The PDK used here is IHP SG13G2 with a modified .lib file: the timing, capacitance and power values were changed, while the .lef, .gds and wire RC files are unchanged. All results below are for the modified .lib, and differ from what the original PDK gives.

<file path="config.mk">
export PLATFORM = ihp-sg13g2
export DESIGN_NAME = instr_fetch_unit
export DESIGN_NICKNAME = d
export VERILOG_FILES = /design/src/rtl/fetch_pkg.sv /design/src/rtl/fetch_queue.sv /design/src/rtl/instr_fetch_unit.sv
export SDC_FILE = /design/constraint.sdc
export NUM_CORES = 1
export LEC_CHECK = 0
export BUFFER_PORTS_ARGS = -buffer_cell sg13g2_buf_2
export CORE_MARGIN = 20
export CORE_UTILIZATION = 50
export CTS_BUF_LIST = sg13g2_buf_16
export CTS_CLUSTER_SIZE = 7
export DETAILED_ROUTE_END_ITERATION = 10
export GPL_TIMING_DRIVEN = 0
export LIB_FILES = /design/modified/sg13g2_stdcell_typ_1p20V_25C.lib
export PLACE_DENSITY = 0.74
export SLEW_MARGIN = 20
export SYNTH_ARGS = -nofsm -noshare
export SYNTH_HDL_FRONTEND = slang
export SYNTH_SLANG_ARGS = --single-unit
</file>
<file path="constraint.sdc">
create_clock -name clk -period 8.03 [get_ports clk]
set_clock_uncertainty 0.15 [all_clocks]
set_input_delay 1.606 -clock clk [delete_from_list [all_inputs] [get_ports clk]]
set_output_delay 1.606 -clock clk [all_outputs]
set_load 0.02 [all_outputs]
</file>
<file path="src/rtl/fetch_pkg.sv">
// Shared types and constants for the instruction fetch stage.
package fetch_pkg;

    localparam int unsigned XLEN        = 32;
    localparam int unsigned INSTR_BYTES = 4;

    typedef struct packed {
        logic [XLEN-1:0] pc;
        logic [XLEN-1:0] instr;
    } fetch_entry_t;

    typedef enum logic [0:0] {
        FETCH,
        TRAP
    } fetch_state_t;

    function automatic logic is_misaligned(input logic [XLEN-1:0] addr);
        return addr[1:0] != 2'b00;
    endfunction

endpackage

</file>
<file path="src/rtl/fetch_queue.sv">
// Small FIFO of {pc, instr} entries; flush clears it, simultaneous push/pop when full is allowed.
module fetch_queue
    import fetch_pkg::*;
#(
    parameter int unsigned DEPTH = 2
) (
    input  logic         clk,
    input  logic         reset,
    input  logic         i_push,
    input  fetch_entry_t i_entry,
    input  logic         i_pop,
    input  logic         i_flush,
    output logic         o_full,
    output logic         o_empty,
    output fetch_entry_t o_head
);

    localparam int unsigned PTR_W = $clog2(DEPTH);
    localparam int unsigned CNT_W = PTR_W + 1;

    logic [PTR_W-1:0] r_wr_ptr;
    logic [PTR_W-1:0] r_rd_ptr;
    logic [CNT_W-1:0] r_count;
    fetch_entry_t     r_mem [DEPTH];

    logic w_do_pop;
    logic w_do_push;

    assign o_empty   = (r_count == '0);
    assign o_full    = (r_count == CNT_W'(DEPTH));
    assign o_head    = r_mem[r_rd_ptr];
    assign w_do_pop  = i_pop && !o_empty;
    assign w_do_push = i_push && (!o_full || w_do_pop);

    always_ff @(posedge clk or posedge reset) begin
        if (reset) begin
            r_wr_ptr <= '0;
            r_rd_ptr <= '0;
            r_count  <= '0;
            for (int i = 0; i < int'(DEPTH); i++) begin
                r_mem[i] <= '0;
            end
        end else if (i_flush) begin
            r_wr_ptr <= '0;
            r_rd_ptr <= '0;
            r_count  <= '0;
        end else begin
            if (w_do_push) begin
                r_mem[r_wr_ptr] <= i_entry;
                r_wr_ptr        <= r_wr_ptr + PTR_W'(1);
            end
            if (w_do_pop) begin
                r_rd_ptr <= r_rd_ptr + PTR_W'(1);
            end
            case ({w_do_push, w_do_pop})
                2'b10:   r_count <= r_count + CNT_W'(1);
                2'b01:   r_count <= r_count - CNT_W'(1);
                default: r_count <= r_count;
            endcase
        end
    end

endmodule

</file>
<file path="src/rtl/instr_fetch_unit.sv">
// Fetch stage: owns the PC, reads imem, queues {pc, instr} for decode.
// Optional FETCH_PERF_CNT_EN adds push/redirect performance counters.
module instr_fetch_unit
    import fetch_pkg::*;
#(
    parameter logic [31:0] RESET_PC = 32'h0000_0000,
    parameter int unsigned FQ_DEPTH = 2
) (
    input  logic        clk,
    input  logic        reset,
    output logic [31:0] o_imem_addr,
    input  logic [31:0] i_imem_rdata,
    input  logic        i_stall,
    input  logic        i_redirect_valid,
    input  logic [31:0] i_redirect_target,
    output logic        o_if_valid,
    input  logic        i_if_ready,
    output logic [31:0] o_if_pc,
    output logic [31:0] o_if_instr,
    output logic        o_misalign_err
`ifdef FETCH_PERF_CNT_EN
    ,
    output logic [31:0] o_perf_fetch_cnt,
    output logic [31:0] o_perf_flush_cnt
`endif
);

    fetch_state_t    r_state;
    fetch_state_t    w_state_next;
    logic [XLEN-1:0] r_pc;
    logic [XLEN-1:0] w_pc_next;
    logic            r_misalign_err;
    logic            w_err_next;
    fetch_entry_t    r_last_head;

    logic            w_push;
    logic            w_pop;
    logic            w_flush;
    logic            w_full;
    logic            w_empty;
    fetch_entry_t    w_head;
    fetch_entry_t    w_entry;

    assign w_entry = '{pc: r_pc, instr: i_imem_rdata};
    assign w_pop   = !w_empty && i_if_ready;

    fetch_queue #(
        .DEPTH (FQ_DEPTH)
    ) u_fetch_queue (
        .clk     (clk),
        .reset   (reset),
        .i_push  (w_push),
        .i_entry (w_entry),
        .i_pop   (w_pop),
        .i_flush (w_flush),
        .o_full  (w_full),
        .o_empty (w_empty),
        .o_head  (w_head)
    );

    always_comb begin
        w_state_next = r_state;
        w_pc_next    = r_pc;
        w_err_next   = r_misalign_err;
        w_push       = 1'b0;
        w_flush      = 1'b0;
        unique case (r_state)
            FETCH: begin
                if (i_redirect_valid) begin
                    w_pc_next = i_redirect_target;
                    w_flush   = 1'b1;
                    if (is_misaligned(i_redirect_target)) begin
                        w_err_next   = 1'b1;
                        w_state_next = TRAP;
                    end
                end else if (!i_stall && (!w_full || w_pop)) begin
                    w_push    = 1'b1;
                    w_pc_next = r_pc + XLEN'(INSTR_BYTES);
                end
            end
            TRAP: begin
                if (i_redirect_valid) begin
                    w_pc_next = i_redirect_target;
                    w_flush   = 1'b1;
                    if (!is_misaligned(i_redirect_target)) begin
                        w_err_next   = 1'b0;
                        w_state_next = FETCH;
                    end
                end
            end
            default: w_state_next = FETCH;
        endcase
    end

    always_ff @(posedge clk or posedge reset) begin
        if (reset) begin
            r_state        <= FETCH;
            r_pc           <= RESET_PC;
            r_misalign_err <= 1'b0;
            r_last_head    <= '0;
        end else begin
            r_state        <= w_state_next;
            r_pc           <= w_pc_next;
            r_misalign_err <= w_err_next;
            // Remember the visible head so outputs hold once the queue drains.
            if (!w_empty) begin
                r_last_head <= w_head;
            end
        end
    end

    assign o_imem_addr    = r_pc;
    assign o_if_valid     = !w_empty;
    assign o_if_pc        = w_empty ? r_last_head.pc : w_head.pc;
    assign o_if_instr     = w_empty ? r_last_head.instr : w_head.instr;
    assign o_misalign_err = r_misalign_err;

`ifdef FETCH_PERF_CNT_EN
    logic [31:0] r_perf_fetch_cnt;
    logic [31:0] r_perf_flush_cnt;

    always_ff @(posedge clk or posedge reset) begin
        if (reset) begin
            r_perf_fetch_cnt <= '0;
            r_perf_flush_cnt <= '0;
        end else begin
            if (w_push) begin
                r_perf_fetch_cnt <= r_perf_fetch_cnt + 32'd1;
            end
            if (i_redirect_valid) begin
                r_perf_flush_cnt <= r_perf_flush_cnt + 32'd1;
            end
        end
    end

    assign o_perf_fetch_cnt = r_perf_fetch_cnt;
    assign o_perf_flush_cnt = r_perf_flush_cnt;
`endif

endmodule

</file>
<file path="ihp-sg13g2_excerpts/config.mk">
# Some lines of ihp-sg13g2/config.mk
# The design's config.mk overrides what is set with ?=.
export DONT_USE_CELLS += \
sg13g2_lgcp_1 \
sg13g2_sighold \
sg13g2_slgcp_1 \
sg13g2_dfrbp_2
export CORE_MARGIN ?= 17.5
export PLACE_DENSITY ?= 0.65
export MIN_ROUTING_LAYER    ?= Metal2
export MAX_ROUTING_LAYER    ?= Metal5
</file>
<file path="ihp-sg13g2_excerpts/tech.lef">
# Some lines of ihp-sg13g2/lef/sg13g2_tech.lef
LAYER Metal2
  TYPE ROUTING ;
  DIRECTION VERTICAL ;
  PITCH 0.48 ;
  WIDTH 0.20 ;
END Metal2
LAYER Metal3
  TYPE ROUTING ;
  DIRECTION HORIZONTAL ;
  PITCH 0.42 ;
  WIDTH 0.20 ;
END Metal3
LAYER Metal4
  TYPE ROUTING ;
  DIRECTION VERTICAL ;
  PITCH 0.48 ;
  WIDTH 0.20 ;
END Metal4
LAYER Metal5
  TYPE ROUTING ;
  DIRECTION HORIZONTAL ;
  PITCH 0.42 ;
  WIDTH 0.20 ;
END Metal5
# Some lines of ihp-sg13g2/lef/sg13g2_stdcell.lef
SITE CoreSite
  CLASS CORE ;
  SIZE 0.48 BY 3.78 ;
END CoreSite
</file>
<file path="ihp-sg13g2_excerpts/setRC.tcl">
# Some lines of ihp-sg13g2/setRC.tcl
# Resistance in kohm and capacitance in pF, per um of wire. Final timing uses extracted values instead.
set_layer_rc -layer Metal2 -resistance 2.53519E-03 -capacitance 1.69121E-04
set_layer_rc -layer Metal3 -resistance 1.54329E-03 -capacitance 1.82832E-04
set_layer_rc -layer Metal4 -resistance 6.31424E-04 -capacitance 1.66454E-04
set_layer_rc -layer Metal5 -resistance 6.84051E-04 -capacitance 8.57431E-05
set_wire_rc -signal -resistance 2.07259E-03 -capacitance 1.73072E-04
set_wire_rc -clock -resistance 2.48603E-03 -capacitance 1.44812E-04
</file>
<file path="ihp-sg13g2_excerpts/modified/cells.lib">
/* modified .lib (not the original values) */
/* Excerpt of the modified library that the flow read. Cells: for some kinds of gate, the type with
   the most total area after synthesis of run 1. Some cells of the worst setup path after synthesis
   of run 1 are included. Delay tables are given for some arcs of that path, cut to the rows and
   columns near its slews and loads. Where several tables fit an arc's edges, the slowest sets its
   delay; tables that set no delay on this path are left out. Further tables are examples, with
   their first few index points only. Other cells, attributes and tables are omitted. */
/* /design/modified/sg13g2_stdcell_typ_1p20V_25C.lib (modified) */
library (sg13g2_stdcell_typ_1p20V_25C) {
  delay_model : table_lookup;
  capacitive_load_unit (1,pf);
  leakage_power_unit : "1pW";
  time_unit : "1ns";
  voltage_unit : "1V";
  input_threshold_pct_fall : 50;
  input_threshold_pct_rise : 50;
  nom_voltage : 1.2;
  output_threshold_pct_fall : 50;
  output_threshold_pct_rise : 50;
  slew_lower_threshold_pct_fall : 20;
  slew_lower_threshold_pct_rise : 20;
  slew_upper_threshold_pct_fall : 80;
  slew_upper_threshold_pct_rise : 80;
  power_lut_template (POWER_7x7ds1) {
    variable_1 : input_transition_time;
    variable_2 : total_output_net_capacitance;
  }
  lu_table_template (TIMING_DELAY_7x7ds1) {
    variable_1 : input_net_transition;
    variable_2 : total_output_net_capacitance;
  }
  power_lut_template (passive_POWER_7x1ds1) {
    variable_1 : input_transition_time;
  }
  cell (sg13g2_a21o_1) {
    area : 12.7008;
    pin (X) {
      direction : "output";
      function : "((A1*A2)+B1)";
      timing () {
        related_pin : "B1";
        timing_sense : positive_unate;
        timing_type : combinational;
        when : "(A1 * !A2)";
        cell_fall (TIMING_DELAY_7x7ds1) {
          index_1 ("0.0186, 0.0966, 0.174");
          index_2 ("0.001, 0.0234, 0.039");
          values ( \
            "0.0477743, 0.0820191, 0.101072", \
            "0.0649515, 0.0993936, 0.118615", \
            "0.0774637, 0.112711, 0.132034" \
          );
        }
      }
    }
    pin (A1) {
      direction : "input";
      capacitance : 0.00282628;
      rise_capacitance : 0.00281838;
      fall_capacitance : 0.0028342;
    }
    pin (A2) {
      direction : "input";
      capacitance : 0.00291963;
      rise_capacitance : 0.00296545;
      fall_capacitance : 0.00287381;
    }
    pin (B1) {
      direction : "input";
      capacitance : 0.0027369;
      rise_capacitance : 0.0028038;
      fall_capacitance : 0.00267;
    }
  }
  cell (sg13g2_a21oi_1) {
    area : 9.072;
    cell_leakage_power : 80.1339;
    pin (Y) {
      direction : "output";
      function : "!((A1*A2)+B1)";
    }
    pin (A1) {
      direction : "input";
      capacitance : 0.00313448;
      rise_capacitance : 0.00310536;
      fall_capacitance : 0.0031636;
    }
    pin (A2) {
      direction : "input";
      capacitance : 0.00317147;
      rise_capacitance : 0.00321965;
      fall_capacitance : 0.00312329;
    }
    pin (B1) {
      direction : "input";
      capacitance : 0.00299342;
      rise_capacitance : 0.00306675;
      fall_capacitance : 0.0029201;
    }
  }
  cell (sg13g2_and3_1) {
    area : 12.7008;
    cell_leakage_power : 104.13;
    pin (X) {
      direction : "output";
      function : "(A*B*C)";
      timing () {
        related_pin : "A";
        timing_sense : positive_unate;
        timing_type : combinational;
        cell_rise (TIMING_DELAY_7x7ds1) {
          index_1 ("0.0186, 0.0966");
          index_2 ("0.001, 0.0234");
          values ( \
            "0.0746173, 0.137372", \
            "0.101011, 0.164189" \
          );
        }
      }
    }
    pin (A) {
      direction : "input";
      capacitance : 0.00245965;
      rise_capacitance : 0.00245274;
      fall_capacitance : 0.00246655;
    }
    pin (B) {
      direction : "input";
      capacitance : 0.00243898;
      rise_capacitance : 0.00247983;
      fall_capacitance : 0.00239812;
    }
    pin (C) {
      direction : "input";
      capacitance : 0.00244681;
      rise_capacitance : 0.00249931;
      fall_capacitance : 0.0023943;
    }
  }
  cell (sg13g2_buf_1) {
    area : 7.2576;
    cell_leakage_power : 66.1902;
    pin (X) {
      direction : "output";
      function : "A";
      timing () {
        related_pin : "A";
        timing_sense : positive_unate;
        timing_type : combinational;
        cell_rise (TIMING_DELAY_7x7ds1) {
          index_1 ("0.0186, 0.0966, 0.174");
          index_2 ("0.039, 0.0648, 0.108");
          values ( \
            "0.0842122, 0.122334, 0.186014", \
            "0.102224, 0.140286, 0.204063", \
            "0.113602, 0.151728, 0.21542" \
          );
        }
      }
    }
    pin (A) {
      direction : "input";
      capacitance : 0.00298767;
      rise_capacitance : 0.0030264;
      fall_capacitance : 0.00294895;
    }
  }
  cell (sg13g2_dfrbpq_1) {
    area : 48.9888;
    cell_leakage_power : 316.52;
    pin (Q) {
      direction : "output";
      function : "IQ";
      timing () {
        related_pin : "CLK";
        timing_sense : non_unate;
        timing_type : rising_edge;
        cell_rise (TIMING_DELAY_7x7ds1) {
          index_1 ("0.0186, 0.0966, 0.174");
          index_2 ("0.001, 0.0234, 0.039");
          values ( \
            "0.129739, 0.183891, 0.219844", \
            "0.160923, 0.215553, 0.251601", \
            "0.182228, 0.236757, 0.272797" \
          );
        }
      }
    }
    pin (CLK) {
      direction : "input";
      capacitance : 0.00382216;
      rise_capacitance : 0.0040977;
      fall_capacitance : 0.00350069;
      internal_power () {
        rise_power (passive_POWER_7x1ds1) {
          index_1 ("0.0186, 0.0966, 0.174");
          values ( \
            "0.0104945, 0.0101275, 0.0101526" \
          );
        }
      }
    }
    pin (D) {
      direction : "input";
      capacitance : 0.00195908;
      rise_capacitance : 0.00194515;
      fall_capacitance : 0.00197301;
    }
    pin (RESET_B) {
      direction : "input";
      capacitance : 0.00701959;
      rise_capacitance : 0.00703329;
      fall_capacitance : 0.00700816;
    }
    ff (IQ,IQN) {
      clear : "RESET_B'";
      clocked_on : "CLK";
      next_state : "D";
    }
  }
  cell (sg13g2_inv_1) {
    area : 5.4432;
    cell_leakage_power : 48.5125;
    pin (Y) {
      direction : "output";
      function : "!(A)";
      timing () {
        related_pin : "A";
        timing_sense : negative_unate;
        timing_type : combinational;
        cell_rise (TIMING_DELAY_7x7ds1) {
          index_1 ("0.0186, 0.0966");
          index_2 ("0.001, 0.0234");
          values ( \
            "0.0131614, 0.054334", \
            "0.0254934, 0.0815226" \
          );
        }
      }
    }
    pin (A) {
      direction : "input";
      capacitance : 0.00278143;
      rise_capacitance : 0.00283162;
      fall_capacitance : 0.00273124;
    }
  }
  cell (sg13g2_mux2_1) {
    area : 18.144;
    cell_leakage_power : 140.413;
    pin (X) {
      direction : "output";
      function : "(!S*A0)+(S*A1)";
      timing () {
        related_pin : "S";
        timing_sense : negative_unate;
        timing_type : combinational;
        when : "(A0 * !A1)";
        cell_fall (TIMING_DELAY_7x7ds1) {
          index_1 ("0.0966, 0.174, 0.3294");
          index_2 ("0.001, 0.0234, 0.039");
          values ( \
            "0.139314, 0.192778, 0.222139", \
            "0.156545, 0.209914, 0.239396", \
            "0.181263, 0.234708, 0.264109" \
          );
        }
      }
      internal_power () {
        related_pin : "S";
        rise_power (POWER_7x7ds1) {
          index_1 ("0.0186, 0.0966");
          index_2 ("0.001, 0.0234");
          values ( \
            "0.00780602, 0.00813334", \
            "0.00772747, 0.00803819" \
          );
        }
      }
    }
    pin (A0) {
      direction : "input";
      capacitance : 0.00380935;
      rise_capacitance : 0.00386752;
      fall_capacitance : 0.00375117;
    }
    pin (A1) {
      direction : "input";
      capacitance : 0.00395192;
      rise_capacitance : 0.00400985;
      fall_capacitance : 0.00389398;
    }
    pin (S) {
      direction : "input";
      capacitance : 0.00691892;
      rise_capacitance : 0.00698233;
      fall_capacitance : 0.00685552;
    }
  }
  cell (sg13g2_nand2_1) {
    area : 7.2576;
    cell_leakage_power : 47.1224;
    pin (Y) {
      direction : "output";
      function : "!(A*B)";
      timing () {
        related_pin : "A";
        timing_sense : negative_unate;
        timing_type : combinational;
        cell_rise (TIMING_DELAY_7x7ds1) {
          index_1 ("0.0186, 0.0966");
          index_2 ("0.001, 0.0234");
          values ( \
            "0.0181744, 0.0694882", \
            "0.0349645, 0.10361" \
          );
        }
      }
    }
    pin (A) {
      direction : "input";
      capacitance : 0.00320338;
      rise_capacitance : 0.00324968;
      fall_capacitance : 0.00315708;
    }
    pin (B) {
      direction : "input";
      capacitance : 0.00330571;
      rise_capacitance : 0.00343659;
      fall_capacitance : 0.00317482;
    }
  }
  cell (sg13g2_nor2_1) {
    area : 7.2576;
    pin (Y) {
      direction : "output";
      function : "!(A+B)";
      timing () {
        related_pin : "B";
        timing_sense : negative_unate;
        timing_type : combinational;
        cell_rise (TIMING_DELAY_7x7ds1) {
          index_1 ("0.0186, 0.0966, 0.174");
          index_2 ("0.001, 0.0234, 0.039");
          values ( \
            "0.0304816, 0.14438, 0.22186", \
            "0.0501537, 0.174742, 0.252308", \
            "0.0607798, 0.203346, 0.282019" \
          );
        }
      }
    }
    pin (A) {
      direction : "input";
      capacitance : 0.00383126;
      rise_capacitance : 0.00379535;
      fall_capacitance : 0.00386717;
    }
    pin (B) {
      direction : "input";
      capacitance : 0.00367802;
      rise_capacitance : 0.00377089;
      fall_capacitance : 0.00358513;
    }
  }
  cell (sg13g2_nor2b_1) {
    area : 9.072;
    cell_leakage_power : 112.022;
    pin (Y) {
      direction : "output";
      function : "!(A+!B_N)";
    }
    pin (A) {
      direction : "input";
      capacitance : 0.00368358;
      rise_capacitance : 0.0037767;
      fall_capacitance : 0.00359047;
    }
    pin (B_N) {
      direction : "input";
      capacitance : 0.00285507;
      rise_capacitance : 0.00289312;
      fall_capacitance : 0.00281703;
    }
  }
  cell (sg13g2_o21ai_1) {
    area : 9.072;
    cell_leakage_power : 107.644;
    pin (Y) {
      direction : "output";
      function : "!((A1+A2)*B1)";
      timing () {
        related_pin : "A1";
        timing_sense : negative_unate;
        timing_type : combinational;
        cell_rise (TIMING_DELAY_7x7ds1) {
          index_1 ("0.0186, 0.0966, 0.174");
          index_2 ("0.001, 0.0234");
          values ( \
            "0.0334207, 0.111813", \
            "0.0476741, 0.128016", \
            "0.056942, 0.141882" \
          );
        }
      }
      internal_power () {
        related_pin : "B1";
        rise_power (POWER_7x7ds1) {
          index_1 ("0.0186, 0.0966");
          index_2 ("0.001, 0.0234, 0.039");
          values ( \
            "0.00243386, 0.00317192, 0.00316097", \
            "0.00221345, 0.00283272, 0.00288872" \
          );
        }
      }
    }
    pin (A1) {
      direction : "input";
      capacitance : 0.00414701;
      rise_capacitance : 0.00426094;
      fall_capacitance : 0.00403307;
    }
    pin (A2) {
      direction : "input";
      capacitance : 0.00410894;
      rise_capacitance : 0.00433887;
      fall_capacitance : 0.003879;
    }
    pin (B1) {
      direction : "input";
      capacitance : 0.00394784;
      rise_capacitance : 0.00405853;
      fall_capacitance : 0.00383716;
    }
  }
  cell (sg13g2_or2_1) {
    area : 9.072;
    cell_leakage_power : 55.1496;
    pin (X) {
      direction : "output";
      function : "(A+B)";
    }
    pin (A) {
      direction : "input";
      capacitance : 0.00353031;
      rise_capacitance : 0.0035168;
      fall_capacitance : 0.00354381;
    }
    pin (B) {
      direction : "input";
      capacitance : 0.00328488;
      rise_capacitance : 0.00335901;
      fall_capacitance : 0.00321074;
    }
  }
  cell (sg13g2_or3_1) {
    area : 12.7008;
    pin (X) {
      direction : "output";
      function : "(A+B+C)";
      timing () {
        related_pin : "A";
        timing_sense : positive_unate;
        timing_type : combinational;
        cell_fall (TIMING_DELAY_7x7ds1) {
          index_1 ("0.0186, 0.0966, 0.174");
          index_2 ("0.001, 0.0234, 0.039");
          values ( \
            "0.0744604, 0.116429, 0.137638", \
            "0.0895849, 0.13164, 0.153049", \
            "0.100143, 0.142861, 0.164292" \
          );
        }
      }
    }
    pin (A) {
      direction : "input";
      capacitance : 0.00370975;
      rise_capacitance : 0.00372488;
      fall_capacitance : 0.00369463;
    }
    pin (B) {
      direction : "input";
      capacitance : 0.00361451;
      rise_capacitance : 0.00366706;
      fall_capacitance : 0.00356196;
    }
    pin (C) {
      direction : "input";
      capacitance : 0.0034364;
      rise_capacitance : 0.00357413;
      fall_capacitance : 0.0032987;
    }
  }
  cell (sg13g2_xnor2_1) {
    area : 14.5152;
    cell_leakage_power : 140.232;
    pin (Y) {
      direction : "output";
      function : "!(A^B)";
      timing () {
        related_pin : "A";
        timing_sense : non_unate;
        timing_type : combinational;
        cell_rise (TIMING_DELAY_7x7ds1) {
          index_1 ("0.0186, 0.0966");
          index_2 ("0.001, 0.0234, 0.039");
          values ( \
            "0.0511323, 0.17523, 0.259766", \
            "0.0770215, 0.205468, 0.290346" \
          );
        }
      }
    }
    pin (A) {
      direction : "input";
      capacitance : 0.00685858;
      rise_capacitance : 0.00689908;
      fall_capacitance : 0.00681809;
    }
    pin (B) {
      direction : "input";
      capacitance : 0.00620774;
      rise_capacitance : 0.00623372;
      fall_capacitance : 0.00618175;
    }
  }
}
</file>
(results with the modified .lib)
Cells and area after synthesis of run 1, for the excerpt's cell types
{"lib_cell": "dfrbpq_1", "count": 230, "total_area_um2": 11267.4}
{"lib_cell": "mux2_1", "count": 122, "total_area_um2": 2213.6}
{"lib_cell": "o21ai_1", "count": 103, "total_area_um2": 934.4}
{"lib_cell": "a21oi_1", "count": 90, "total_area_um2": 816.5}
{"lib_cell": "nor2b_1", "count": 67, "total_area_um2": 607.8}
{"lib_cell": "nand2_1", "count": 83, "total_area_um2": 602.4}
{"lib_cell": "buf_1", "count": 65, "total_area_um2": 471.7}
{"lib_cell": "nor2_1", "count": 29, "total_area_um2": 210.5}
{"lib_cell": "and3_1", "count": 8, "total_area_um2": 101.6}
{"lib_cell": "inv_1", "count": 16, "total_area_um2": 87.1}
{"lib_cell": "a21o_1", "count": 6, "total_area_um2": 76.2}
{"lib_cell": "xnor2_1", "count": 4, "total_area_um2": 58.1}
{"lib_cell": "or2_1", "count": 6, "total_area_um2": 54.4}
{"lib_cell": "or3_1", "count": 1, "total_area_um2": 12.7}
{"lib_cell": "other types (16)", "count": 83, "total_area_um2": 995.6}
{"lib_cell": "total", "count": 913, "total_area_um2": 18510.0}

Cell delays on the worst setup path before layout of run 1
No wires, ideal clock.
{"block": "synth_launch", "kind": "input to register", "port_arrival_ns": 1.6060}
{"lib_cell": "buf_1", "pins": "A->X", "edge_in_out": "fall->fall", "input_transition_ns": 0.0000, "fanout": 7, "load_pF": 0.0239, "arc_delay_ns": 0.0534}
{"lib_cell": "or3_1", "pins": "A->X", "edge_in_out": "fall->fall", "input_transition_ns": 0.0430, "fanout": 2, "load_pF": 0.0056, "arc_delay_ns": 0.0878}
{"lib_cell": "a21o_1", "pins": "B1->X", "edge_in_out": "fall->fall", "input_transition_ns": 0.0235, "fanout": 3, "load_pF": 0.0150, "arc_delay_ns": 0.0702}
{"lib_cell": "nor2_1", "pins": "B->Y", "edge_in_out": "fall->rise", "input_transition_ns": 0.0329, "fanout": 1, "load_pF": 0.0030, "arc_delay_ns": 0.0446}
{"lib_cell": "buf_1", "pins": "A->X", "edge_in_out": "rise->rise", "input_transition_ns": 0.0400, "fanout": 10, "load_pF": 0.0461, "arc_delay_ns": 0.0996}
{"lib_cell": "buf_1", "pins": "A->X", "edge_in_out": "rise->rise", "input_transition_ns": 0.1035, "fanout": 10, "load_pF": 0.0698, "arc_delay_ns": 0.1487}
{"lib_cell": "mux2_1", "pins": "S->X", "edge_in_out": "rise->fall", "input_transition_ns": 0.1543, "fanout": 1, "load_pF": 0.0020, "arc_delay_ns": 0.1545}
{"block": "synth_capture", "arrival_ns": 2.2648, "required_ns": 7.7798, "path_slack_ns": 5.5150}

(results with the modified .lib)
==> flow_metrics.tcl, run 1 <==
set metrics [dict create \
    r2r-start "u_fetch_queue.r_count[1]$_DFFE_PP0P_" \
    critPathLaunch "u_fetch_queue.r_count[1]$_DFFE_PP0P_" \
    setup.worst_path.end "o_if_pc[15]" \
    internal_power_uw 2960 \
    reg2reg_to "u_fetch_queue.r_mem[25]$_DFFE_PP0P_" \
    num_tap_cells 0 \
    fin_ws_ns 5.14 \
    clock_latency_ns 0.14 \
    critPathRequiredTime_ns 6.27 \
    finalSetupViolCount 0 \
    crit_fanout 8 \
    postCtsSetupBuffers 0 \
    place_ws_ns 5.20 \
    ys_types 30 \
    p_clk_frac 0.342 \
    p_switching_uw 929 \
    post-route-util 0.632 \
    cts_tree "built" \
    ys_ff_latch 230 \
    clkSlewWorstSetupHoldPaths_ns 0.01 \
    pwr-share-comb 0.158 \
    arrival_ns 1.13 \
    grt_first_pass_wirelength_um 62200 \
    synth_commonest_cells "dfrbpq_1 (230), mux2_1 (122), o21ai_1 (103)" \
    final_nets 1289 \
    die_y_um 232 \
    yosys_warnings 1 \
    syn_area_um2 18500 \
    cts_max_level 3 \
    synth-main-ff-cell "dfrbpq_1" \
    period_share 0.359 \
    synth_seq_area_share 0.609 \
    syn_area_per_cell_um2 20.3 \
    ant_nets 0 \
    gr-total-overflow 0 \
    swShare 0.239 \
    num_vias 8030 \
    worstPathCellList "nor2_1 -> buf_1 -> buf_1 -> buf_1 -> buf_1 -> nand2_1 -> o21ai_1 -> buf_2" \
    pin_count 167 \
    synth.largest_area_cell "dfrbpq_1" \
    vias_per_cell 6.55 \
    synth_area_leaders "dfrbpq_1 (61%), mux2_1 (12%), o21ai_1 (5.0%)" \
    drv_fanout 0 \
    report.final.slew_viol_count 0 \
    cts_hold_buf 0 \
    numPortBuffers 165 \
    rrSetupSlack_ns 6.59 \
    wl_metal4_um 1470 \
    grt_max_degree 9 \
    synth_top_area_frac 0.609 \
    hold_viol 0 \
    drt-initial-drc-count 514 \
    wl_per_cell_um 33.8 \
    clockBufferDepth 3 \
    rsz0062_at_grt "false" \
    cts_root_buf "buf_16" \
    relSlewSlack 0.827 \
    syn_to_final_growth_pct 24.0 \
    synth.most_common_cell "dfrbpq_1" \
    hp-class "flop to flop" \
    min_period_ns 2.89 \
    routedLengthmetal2_um 21000 \
    seqPwrFrac 0.500 \
    max_slew.worst_pin.slew_ns 0.434 \
    cpMaxStageDelayCell "nor2_1" \
    crit_type "flop to output port" \
    cp-start-kind "flop" \
    power-per-cell-area_nw_per_um2 170 \
    syn-num-nets 982 \
    maxCapViolCount 0 \
    drcViolationCount 0 \
    placementRows 50 \
    antennaDiodeCount 0 \
    cts-buffers-inserted 42 \
    path_common_cell "buf_1" \
    antenna_found_initial 0 \
    drt_pass1_iterations 4 \
    max_freq_ghz 0.347 \
    clock_sinks 230 \
    wirelength_um 41400 \
    tns_ns 0 \
    route.metal3.wl_um 18900 \
    status "finished, final reports clean" \
    first_global_vias 8358 \
    cts-resized-gates 0 \
    p_leak_uw 0.516 \
    core_um2 36300 \
    chipWidth_um 232 \
    hpwl_um 31900 \
    globalplace.congestion 0.538 \
    max_stage_delay_ns 0.20 \
    grt_usage 0.0998 \
    ff2ff_path_depth 8 \
    netlist_instances 913 \
    die-area_um2 54000 \
    drive_gt1_frac 0.184 \
    initial_core_util 0.510 \
    critPathCaptureType "output port" \
    vdd_drop_max_mv 3.22 \
]
state kept, by name, indices dropped and copies added (netlist names):
name and count:
u_fetch_queue.r_mem 128, r_last_head 64, o_imem_addr 32, u_fetch_queue.r_count 2, o_misalign_err 1, r_state 1
u_fetch_queue.r_rd_ptr 1, u_fetch_queue.r_wr_ptr 1
how the worst min path moves through the flow:
stage	slack [ns]	start	to	depth (start not counted)
after floorplan	0.06	u_fetch_queue.r_mem[35]$_DFFE_PP0P_	u_fetch_queue.r_mem[35]$_DFFE_PP0P_	2
after global placement	0.06	u_fetch_queue.r_mem[53]$_DFFE_PP0P_	u_fetch_queue.r_mem[53]$_DFFE_PP0P_	2
after detailed placement	0.07	u_fetch_queue.r_mem[37]$_DFFE_PP0P_	u_fetch_queue.r_mem[37]$_DFFE_PP0P_	2
after CTS	0.07	u_fetch_queue.r_mem[37]$_DFFE_PP0P_	u_fetch_queue.r_mem[37]$_DFFE_PP0P_	2
after global routing	0.08	u_fetch_queue.r_mem[43]$_DFFE_PP0P_	u_fetch_queue.r_mem[43]$_DFFE_PP0P_	2
final	0.07	r_last_head[6]$_DFFE_PP0N_	r_last_head[6]$_DFFE_PP0N_	2
cell families (layout without fill, tap and decap cells):
kind of cell	count (synthesis)	count (layout)	share of synthesized area
XOR/XNOR	5	5	0.00392
flip-flops	230	230	0.609
AO/OA/AOI/OAI	218	218	0.111
buffers and inverters	88	401	0.0363
AND/OR/NAND/NOR	250	250	0.121
multiplexers	122	122	0.120
metrics by stage:
step	instances	power [uW]	hold slack (ns)	cell area, um^2
global placement	1078	2560	0.0635	20000
CTS	1226	3900	0.0685	22900
floorplan	913	2330	0.0560	18500
global route	1226	4010	0.0799	22900
detailed placement	1176	2570	0.0656	20700
finish	1226	3890	0.0676	22900
worst max-delay path, delay by kind of cell (launching register included):
family | cells | cell delay, ns
buf+inv | 5 | 0.48
simple gates | 2 | 0.28
flops | 1 | 0.19
compound gates | 1 | 0.05
power by group through the flow:
| stage | registers (uW) | clock network, uW | logic [uW] |
|---|---|---|---|
| CTS | 1950 | 1330 | 620 |
| global route | 1970 | 1380 | 670 |
| floorplan | 1950 | 0 | 382 |
| detailed placement | 1950 | 0 | 614 |
| global placement | 1970 | 0 | 589 |
| finish | 1950 | 1330 | 614 |
layer usage:
metal   part of all wire  global-route usage  vias to the layer above
Metal1                 -                   -                     4004
Metal2              0.51               0.247                     3816
Metal3              0.46               0.161                      208
Metal4             0.035            0.000565                        2
Metal5           0.00019                   0                        -
cells in the final DEF (no fill, tap or decap):
master | Yosys | layout
a21o_1 | 6 | 6
a21oi_1 | 90 | 90
a221oi_1 | 5 | 5
a22oi_1 | 14 | 14
and2_1 | 5 | 5
and3_1 | 8 | 8
and4_1 | 7 | 7
buf_1 | 65 | 163
buf_16 | 0 | 49
buf_2 | 3 | 168
buf_4 | 1 | 1
buf_8 | 3 | 3
dfrbpq_1 | 230 | 230
inv_1 | 16 | 17
mux2_1 | 122 | 122
nand2_1 | 83 | 83
nand2b_1 | 1 | 1
nand3_1 | 17 | 17
nand3b_1 | 2 | 2
nand4_1 | 15 | 15
nor2_1 | 29 | 29
nor2b_1 | 67 | 67
nor3_1 | 3 | 3
nor3_2 | 1 | 1
nor4_2 | 4 | 4
o21ai_1 | 103 | 103
or2_1 | 6 | 6
or3_1 | 1 | 1
or4_1 | 1 | 1
xnor2_1 | 4 | 4
xor2_1 | 1 | 1
area by class of cell:
| type | count | area (um^2) |
|---|---|---|
| fill | 1711 | 13300 |
| buffer | 72 | 584 |
| clock buffer | 49 | 2220 |
| inverter | 16 | 87.1 |
| clock inverter | 1 | 5.44 |
| sequential | 230 | 11300 |
| multi-input combinational | 595 | 6570 |
| timing repair buffer | 263 | 2210 |
(Power assumes the default switching activity.)
==> inputs of run 2 (changes only) <==
Settings changed: ABC_AREA from default to 1.
Clock period 8.03 ns to 2.9 ns, I/O delays scaled along.
(results with the modified .lib)
==> flow_metrics.tcl, run 2 <==
set metrics [dict create \
    vias_per_cell 6.32 \
    cp_num_buf_inv 8 \
    wl_per_cell_um 31.6 \
    syn_to_final_growth_pct 24.8 \
    cpMaxStageDelayCell "nor2_1" \
    placementRows 49 \
    rsz0062_at_grt "false" \
    fillers 1756 \
    largest_reg_flops 128 \
    synth.largest_area_cell "dfrbpq_1" \
    vdd_drop_max_mv 7.92 \
    ys_types 21 \
    finalSetupViolCount 0 \
    critPathRequiredTime_ns 2.79 \
    pin_count 167 \
    status "finished, final reports clean" \
    wirelength_um 44900 \
    r2r-start "o_imem_addr[3]$_DFFE_PP0P_" \
    drive_gt1_frac 0.158 \
    post-route-util 0.643 \
    cp-start-kind "input pin" \
    crit_type "input pin to flop" \
    synth_commonest_cells "dfrbpq_1 (230), a21oi_1 (226), inv_1 (157)" \
    arrival_ns 1.73 \
    worstPathCellList "buf_1 -> buf_1 -> nor2_1 -> nand2b_1 -> a21oi_1 -> nor2_1 -> buf_1 -> buf_1 -> inv_1 -> buf_1 -> buf_1 -> buf_1 -> o21ai_1 -> o21ai_1" \
    clock_latency_ns 0.14 \
    numPortBuffers 165 \
    clock_sinks 230 \
    max_freq_ghz 0.543 \
    holdWs_ns 0.0668 \
    syn-num-nets 1167 \
    cts_tree "built" \
    period_share 0.635 \
    globalplace.congestion 0.554 \
    use_metal4 0.00114 \
    ys_ff_latch 230 \
    cts-resized-gates 0 \
    synth-main-ff-cell "dfrbpq_1" \
    num_tap_cells 0 \
    min_from "r_last_head[5]$_DFFE_PP0N_" \
    grt_first_pass_wirelength_um 68100 \
    final_cell_mix "dfrbpq_1 (230), a21oi_1 (226), buf_1 (176)" \
    postCtsSetupBuffers 0 \
    path_common_cell "buf_1" \
    relSlewSlack 0.930 \
    place_ws_ns 0.959 \
    first_global_vias 9310 \
    hpwl_um 34600 \
    antennaDiodeCount 0 \
    gr-total-overflow 0 \
    cts_max_level 3 \
    cts-buffers-inserted 42 \
    critPathCaptureType "flop" \
    chipWidth_um 231 \
    ant_nets 0 \
    syn_area_per_cell_um2 16.6 \
    hold_viol 0 \
    worstHoldEndpoint "r_last_head[5]$_DFFE_PP0N_" \
    clockBufferDepth 3 \
    syn_area_um2 18200 \
    drt_pass1_iterations 4 \
    min_path_cells 2 \
    netlist_instances 1098 \
    die_y_um 231 \
    power-per-cell-area_nw_per_um2 554 \
    clkSlewWorstSetupHoldPaths_ns 0.01 \
    drcViolationCount 0 \
    synth.most_common_cell "dfrbpq_1" \
    final_common_cell "dfrbpq_1" \
    max_slew.worst_pin.slew_ns 0.176 \
    die-area_um2 53300 \
    num_vias 8986 \
    synth_seq_area_share 0.619 \
    grt_util_metal2 0.274 \
    cp.depth 14 \
    dp_cells 1371 \
    yosys_warnings 1 \
    regMostFlops "u_fetch_queue.r_mem" \
    grt_max_degree 9 \
    fin_ws_ns 1.06 \
    grt_usage 0.110 \
    top_usage_layer "Metal2" \
    maxCapViolCount 0 \
    core_um2 35300 \
    max_stage_delay_ns 0.16 \
    fin_cells 1421 \
    cpLargestDelayFamily "buffers and inverters" \
    drv_fanout 0 \
    antenna_found_initial 0 \
    crit_fanout 8 \
    hp-class "flop to flop" \
    cts_root_buf "buf_16" \
    rrSetupSlack_ns 1.14 \
    tns_ns 0 \
    initial_core_util 0.516 \
    use_metal3 0.174 \
    min_period_ns 1.84 \
    drt-initial-drc-count 457 \
    p_leak_uw 0.485 \
    synth_top_area_frac 0.619 \
    reg2reg_to "o_imem_addr[31]$_DFFE_PP0P_" \
    ff2ff_path_depth 13 \
    final_nets 1484 \
    cts_hold_buf 0 \
    synth_area_leaders "dfrbpq_1 (62%), a21oi_1 (11%), nor2_1 (5.7%)" \
    report.final.slew_viol_count 0 \
]
[run 2: cell count changes after synthesis, sizes merged, moves of 8 or more]
cell and delta:
a21oi +136, a22oi +63, and3 -8, inv +141
mux2 -122, nand2 +39, nand3 -10, nand4 -14
nor2 +115, nor2b -65, o21ai -56
[run 2: final cells by class]
class	count	area (um^2)	area share
clock inverter	1	5.44	0.000240
buffer	69	508	0.0224
inverter	157	856	0.0377
multi-input combinational	642	5570	0.245
timing repair buffer	273	2280	0.100
sequential	230	11300	0.496
clock buffer	49	2220	0.0979
[run 2: cells by family after synthesis]
| family | Yosys count | synth area share |
|---|---|---|
| AOI/OAI and AO/OA | 353 | 0.184 |
| buffers and inverters | 226 | 0.0749 |
| xor gates and xnor gates | 3 | 0.00239 |
| and+or+nand+nor | 286 | 0.119 |
| DFF | 230 | 0.619 |
[run 2: worst min-delay path: cells and delay by family (launching register included)]
family          cells  cell delay, ns
flops               1            0.13
compound gates      1            0.04
buf+inv             1            0.02
[run 2: per-layer routing]
layer	vias to the layer above	routed length (um)
Metal5	-	34
Metal4	4	1550
Metal3	248	20200
Metal2	4273	23100
Metal1	4461	-
[run 2: how the worst max path moves through the flow]
stage,start,end,slack (ns)
finish,i_redirect_valid,o_imem_addr[31]$_DFFE_PP0P_,1.06
global placement,reset,r_last_head[9]$_DFFE_PP0N_,-0.36
floorplan,reset,o_imem_addr[0]$_DFFE_PP0P_,0.31
CTS,u_fetch_queue.r_count[0]$_DFFE_PP0P_,o_if_pc[22],1.11
global route,i_redirect_valid,o_imem_addr[31]$_DFFE_PP0P_,0.99
detailed placement,i_redirect_valid,o_imem_addr[31]$_DFFE_PP0P_,0.96
[run 2: stage by stage]
stage / power, uW / cell area, um^2
floorplan: 7640 / 18200
finish: 12600 / 22700
global placement: 8750 / 19700
global route: 13100 / 22700
detailed placement: 8920 / 20500
CTS: 12600 / 22700
[run 2: power breakdown]
group	switching [uW]	internal [uW]
combinational	1940	1090
sequential	336	5550
clock	1300	2370
==> inputs of run 3 (changes only) <==
Settings changed: ABC_AREA 1 to 0, PLACE_DENSITY 0.74 to 0.77.
Clock period 2.9 ns to 1.6 ns, I/O delays scaled along.
(results with the modified .lib)
==> flow_metrics.tcl, run 3 (synthesis gave the netlist of run 1 again) <==
set metrics [dict create \
    regMostFlops "u_fetch_queue.r_mem" \
    wl_per_cell_um 33.8 \
    largest_reg_flops 128 \
    gr-total-overflow 0 \
    rsz0062_at_grt "false" \
    first_global_vias 8531 \
    crit_fanout 8 \
    max_freq_ghz 0.677 \
    status "finished, final reports clean" \
    grt_usage 0.101 \
    numPortBuffers 165 \
    critPathLaunch "u_fetch_queue.r_count[1]$_DFFE_PP0P_" \
    placementRows 50 \
    grt_max_degree 9 \
    fin_ws_ns 0.122 \
    globalplace.congestion 0.534 \
    final_common_cell "dfrbpq_1" \
    maxCapViolCount 0 \
    antennaDiodeCount 0 \
    relSlewSlack 0.848 \
    clock_sinks 230 \
    grt_first_pass_wirelength_um 62900 \
    max_slew.worst_pin.slew_ns 0.382 \
    min_period_ns 1.48 \
    design_area_um2 23000 \
    cts-buffers-inserted 42 \
    finalSetupViolCount 0 \
    r2r-start "u_fetch_queue.r_count[1]$_DFFE_PP0P_" \
    fillers 1724 \
    chipWidth_um 232 \
    ff2ff_path_depth 8 \
    die_y_um 232 \
    crit_type "flop to output port" \
    cts_max_level 3 \
    hp-class "flop to flop" \
    placement.cell_area_um2 20700 \
    clock_latency_ns 0.14 \
    min_path_cells 2 \
    cts_root_buf "buf_16" \
    cp-start-kind "flop" \
    hold_viol 0 \
    core_um2 36300 \
    ant_nets 0 \
    antenna_found_initial 0 \
    clockBufferDepth 3 \
    drive_gt1_frac 0.186 \
    die-area_um2 54000 \
    drt_pass1_iterations 5 \
    num_tap_cells 0 \
    syn_to_final_growth_pct 24.1 \
    clkSlewWorstSetupHoldPaths_ns 0.01 \
    critPathCaptureType "output port" \
    min_from "r_last_head[3]$_DFFE_PP0N_" \
    tns_ns 0 \
    p_leak_uw 0.515 \
    cts_hold_buf 0 \
    report.final.slew_viol_count 0 \
    place_ws_ns 0.0607 \
    arrival_ns 1.01 \
    hpwl_um 31800 \
    drcViolationCount 0 \
    drt-initial-drc-count 455 \
    power-per-cell-area_nw_per_um2 851 \
    final_nets 1290 \
    holdWs_ns 0.0683 \
    final_cell_mix "dfrbpq_1 (230), buf_2 (168), buf_1 (164)" \
    initial_core_util 0.510 \
    critPathRequiredTime_ns 1.13 \
    num_vias 7943 \
    wirelength_um 41400 \
    drv_fanout 0 \
    pin_count 167 \
    cts_tree "built" \
    period_share 0.924 \
    vias_per_cell 6.47 \
    vdd_drop_max_mv 10.8 \
]
run 3: cell types whose count changed in the layout (fill, tap and decap cells not counted), sizes merged, moves of 8 or more:
| cell | before | now |
|---|---|---|
| nor2 | 144 | 29 |
| and3 | 0 | 8 |
| a21oi | 226 | 90 |
| nand2 | 122 | 83 |
| mux2 | 0 | 122 |
| o21ai | 47 | 103 |
| nor2b | 2 | 67 |
| a22oi | 77 | 14 |
| nand4 | 1 | 15 |
| inv | 158 | 17 |
| nand3 | 7 | 17 |
run 3: worst paths after layout:
check	slack [ns]	endpoint
worst max-delay path	0.12	o_if_pc[14]
worst min-delay path	0.07	r_last_head[3]$_DFFE_PP0N_
worst max register to register	0.14	u_fetch_queue.r_mem[27]$_DFFE_PP0P_
worst min register to register	0.07	r_last_head[3]$_DFFE_PP0N_
max in group asynchronous	0.50	o_imem_addr[2]$_DFFE_PP0P_
min in group asynchronous	0.38	u_fetch_queue.r_wr_ptr$_DFFE_PP0P_
run 3: cell type report:
cell class / instances / area [um^2] / share of cell area
timing repair buffer: 264 / 2220 / 0.0965
sequential: 230 / 11300 / 0.491
inverter: 16 / 92.5 / 0.00403
clock buffer: 49 / 2220 / 0.0968
clock inverter: 1 / 5.44 / 0.000237
multi-input combinational: 595 / 6580 / 0.286
buffer: 72 / 584 / 0.0254
run 3: per-layer routing:
metal	global-route usage	routed length (um)
Metal2	0.248	21200
Metal3	0.162	18800
Metal4	0.00403	1430
Metal5	0	0
run 3: timing repair:
action,CTS,global route
endpoints found under the setup margin,0,44
setup buffers,0,0
resized for setup,0,1
run 3: through the flow:
stage	util	cells	total power (uW)
after floorplan	-	913	11600
after global routing	0.633	1227	20200
after detailed placement	0.571	1177	12900
final	0.633	1227	19500
after global placement	0.552	1078	12700
after CTS	0.633	1227	19600
run 3: report_power, final:
group / internal, uW / switching [uW]
Combinational: 1280 / 1820
Sequential: 9290 / 481
Clock: 4300 / 2380
run 3: worst max-delay path: stages (launching register included):
cell and delay (ns):
dfrbpq_1 0.20, nor2_2 0.12, buf_1 0.08, buf_1 0.11, buf_1 0.08, buf_1 0.09, nand2_1 0.06, o21ai_1 0.05
buf_2 0.07
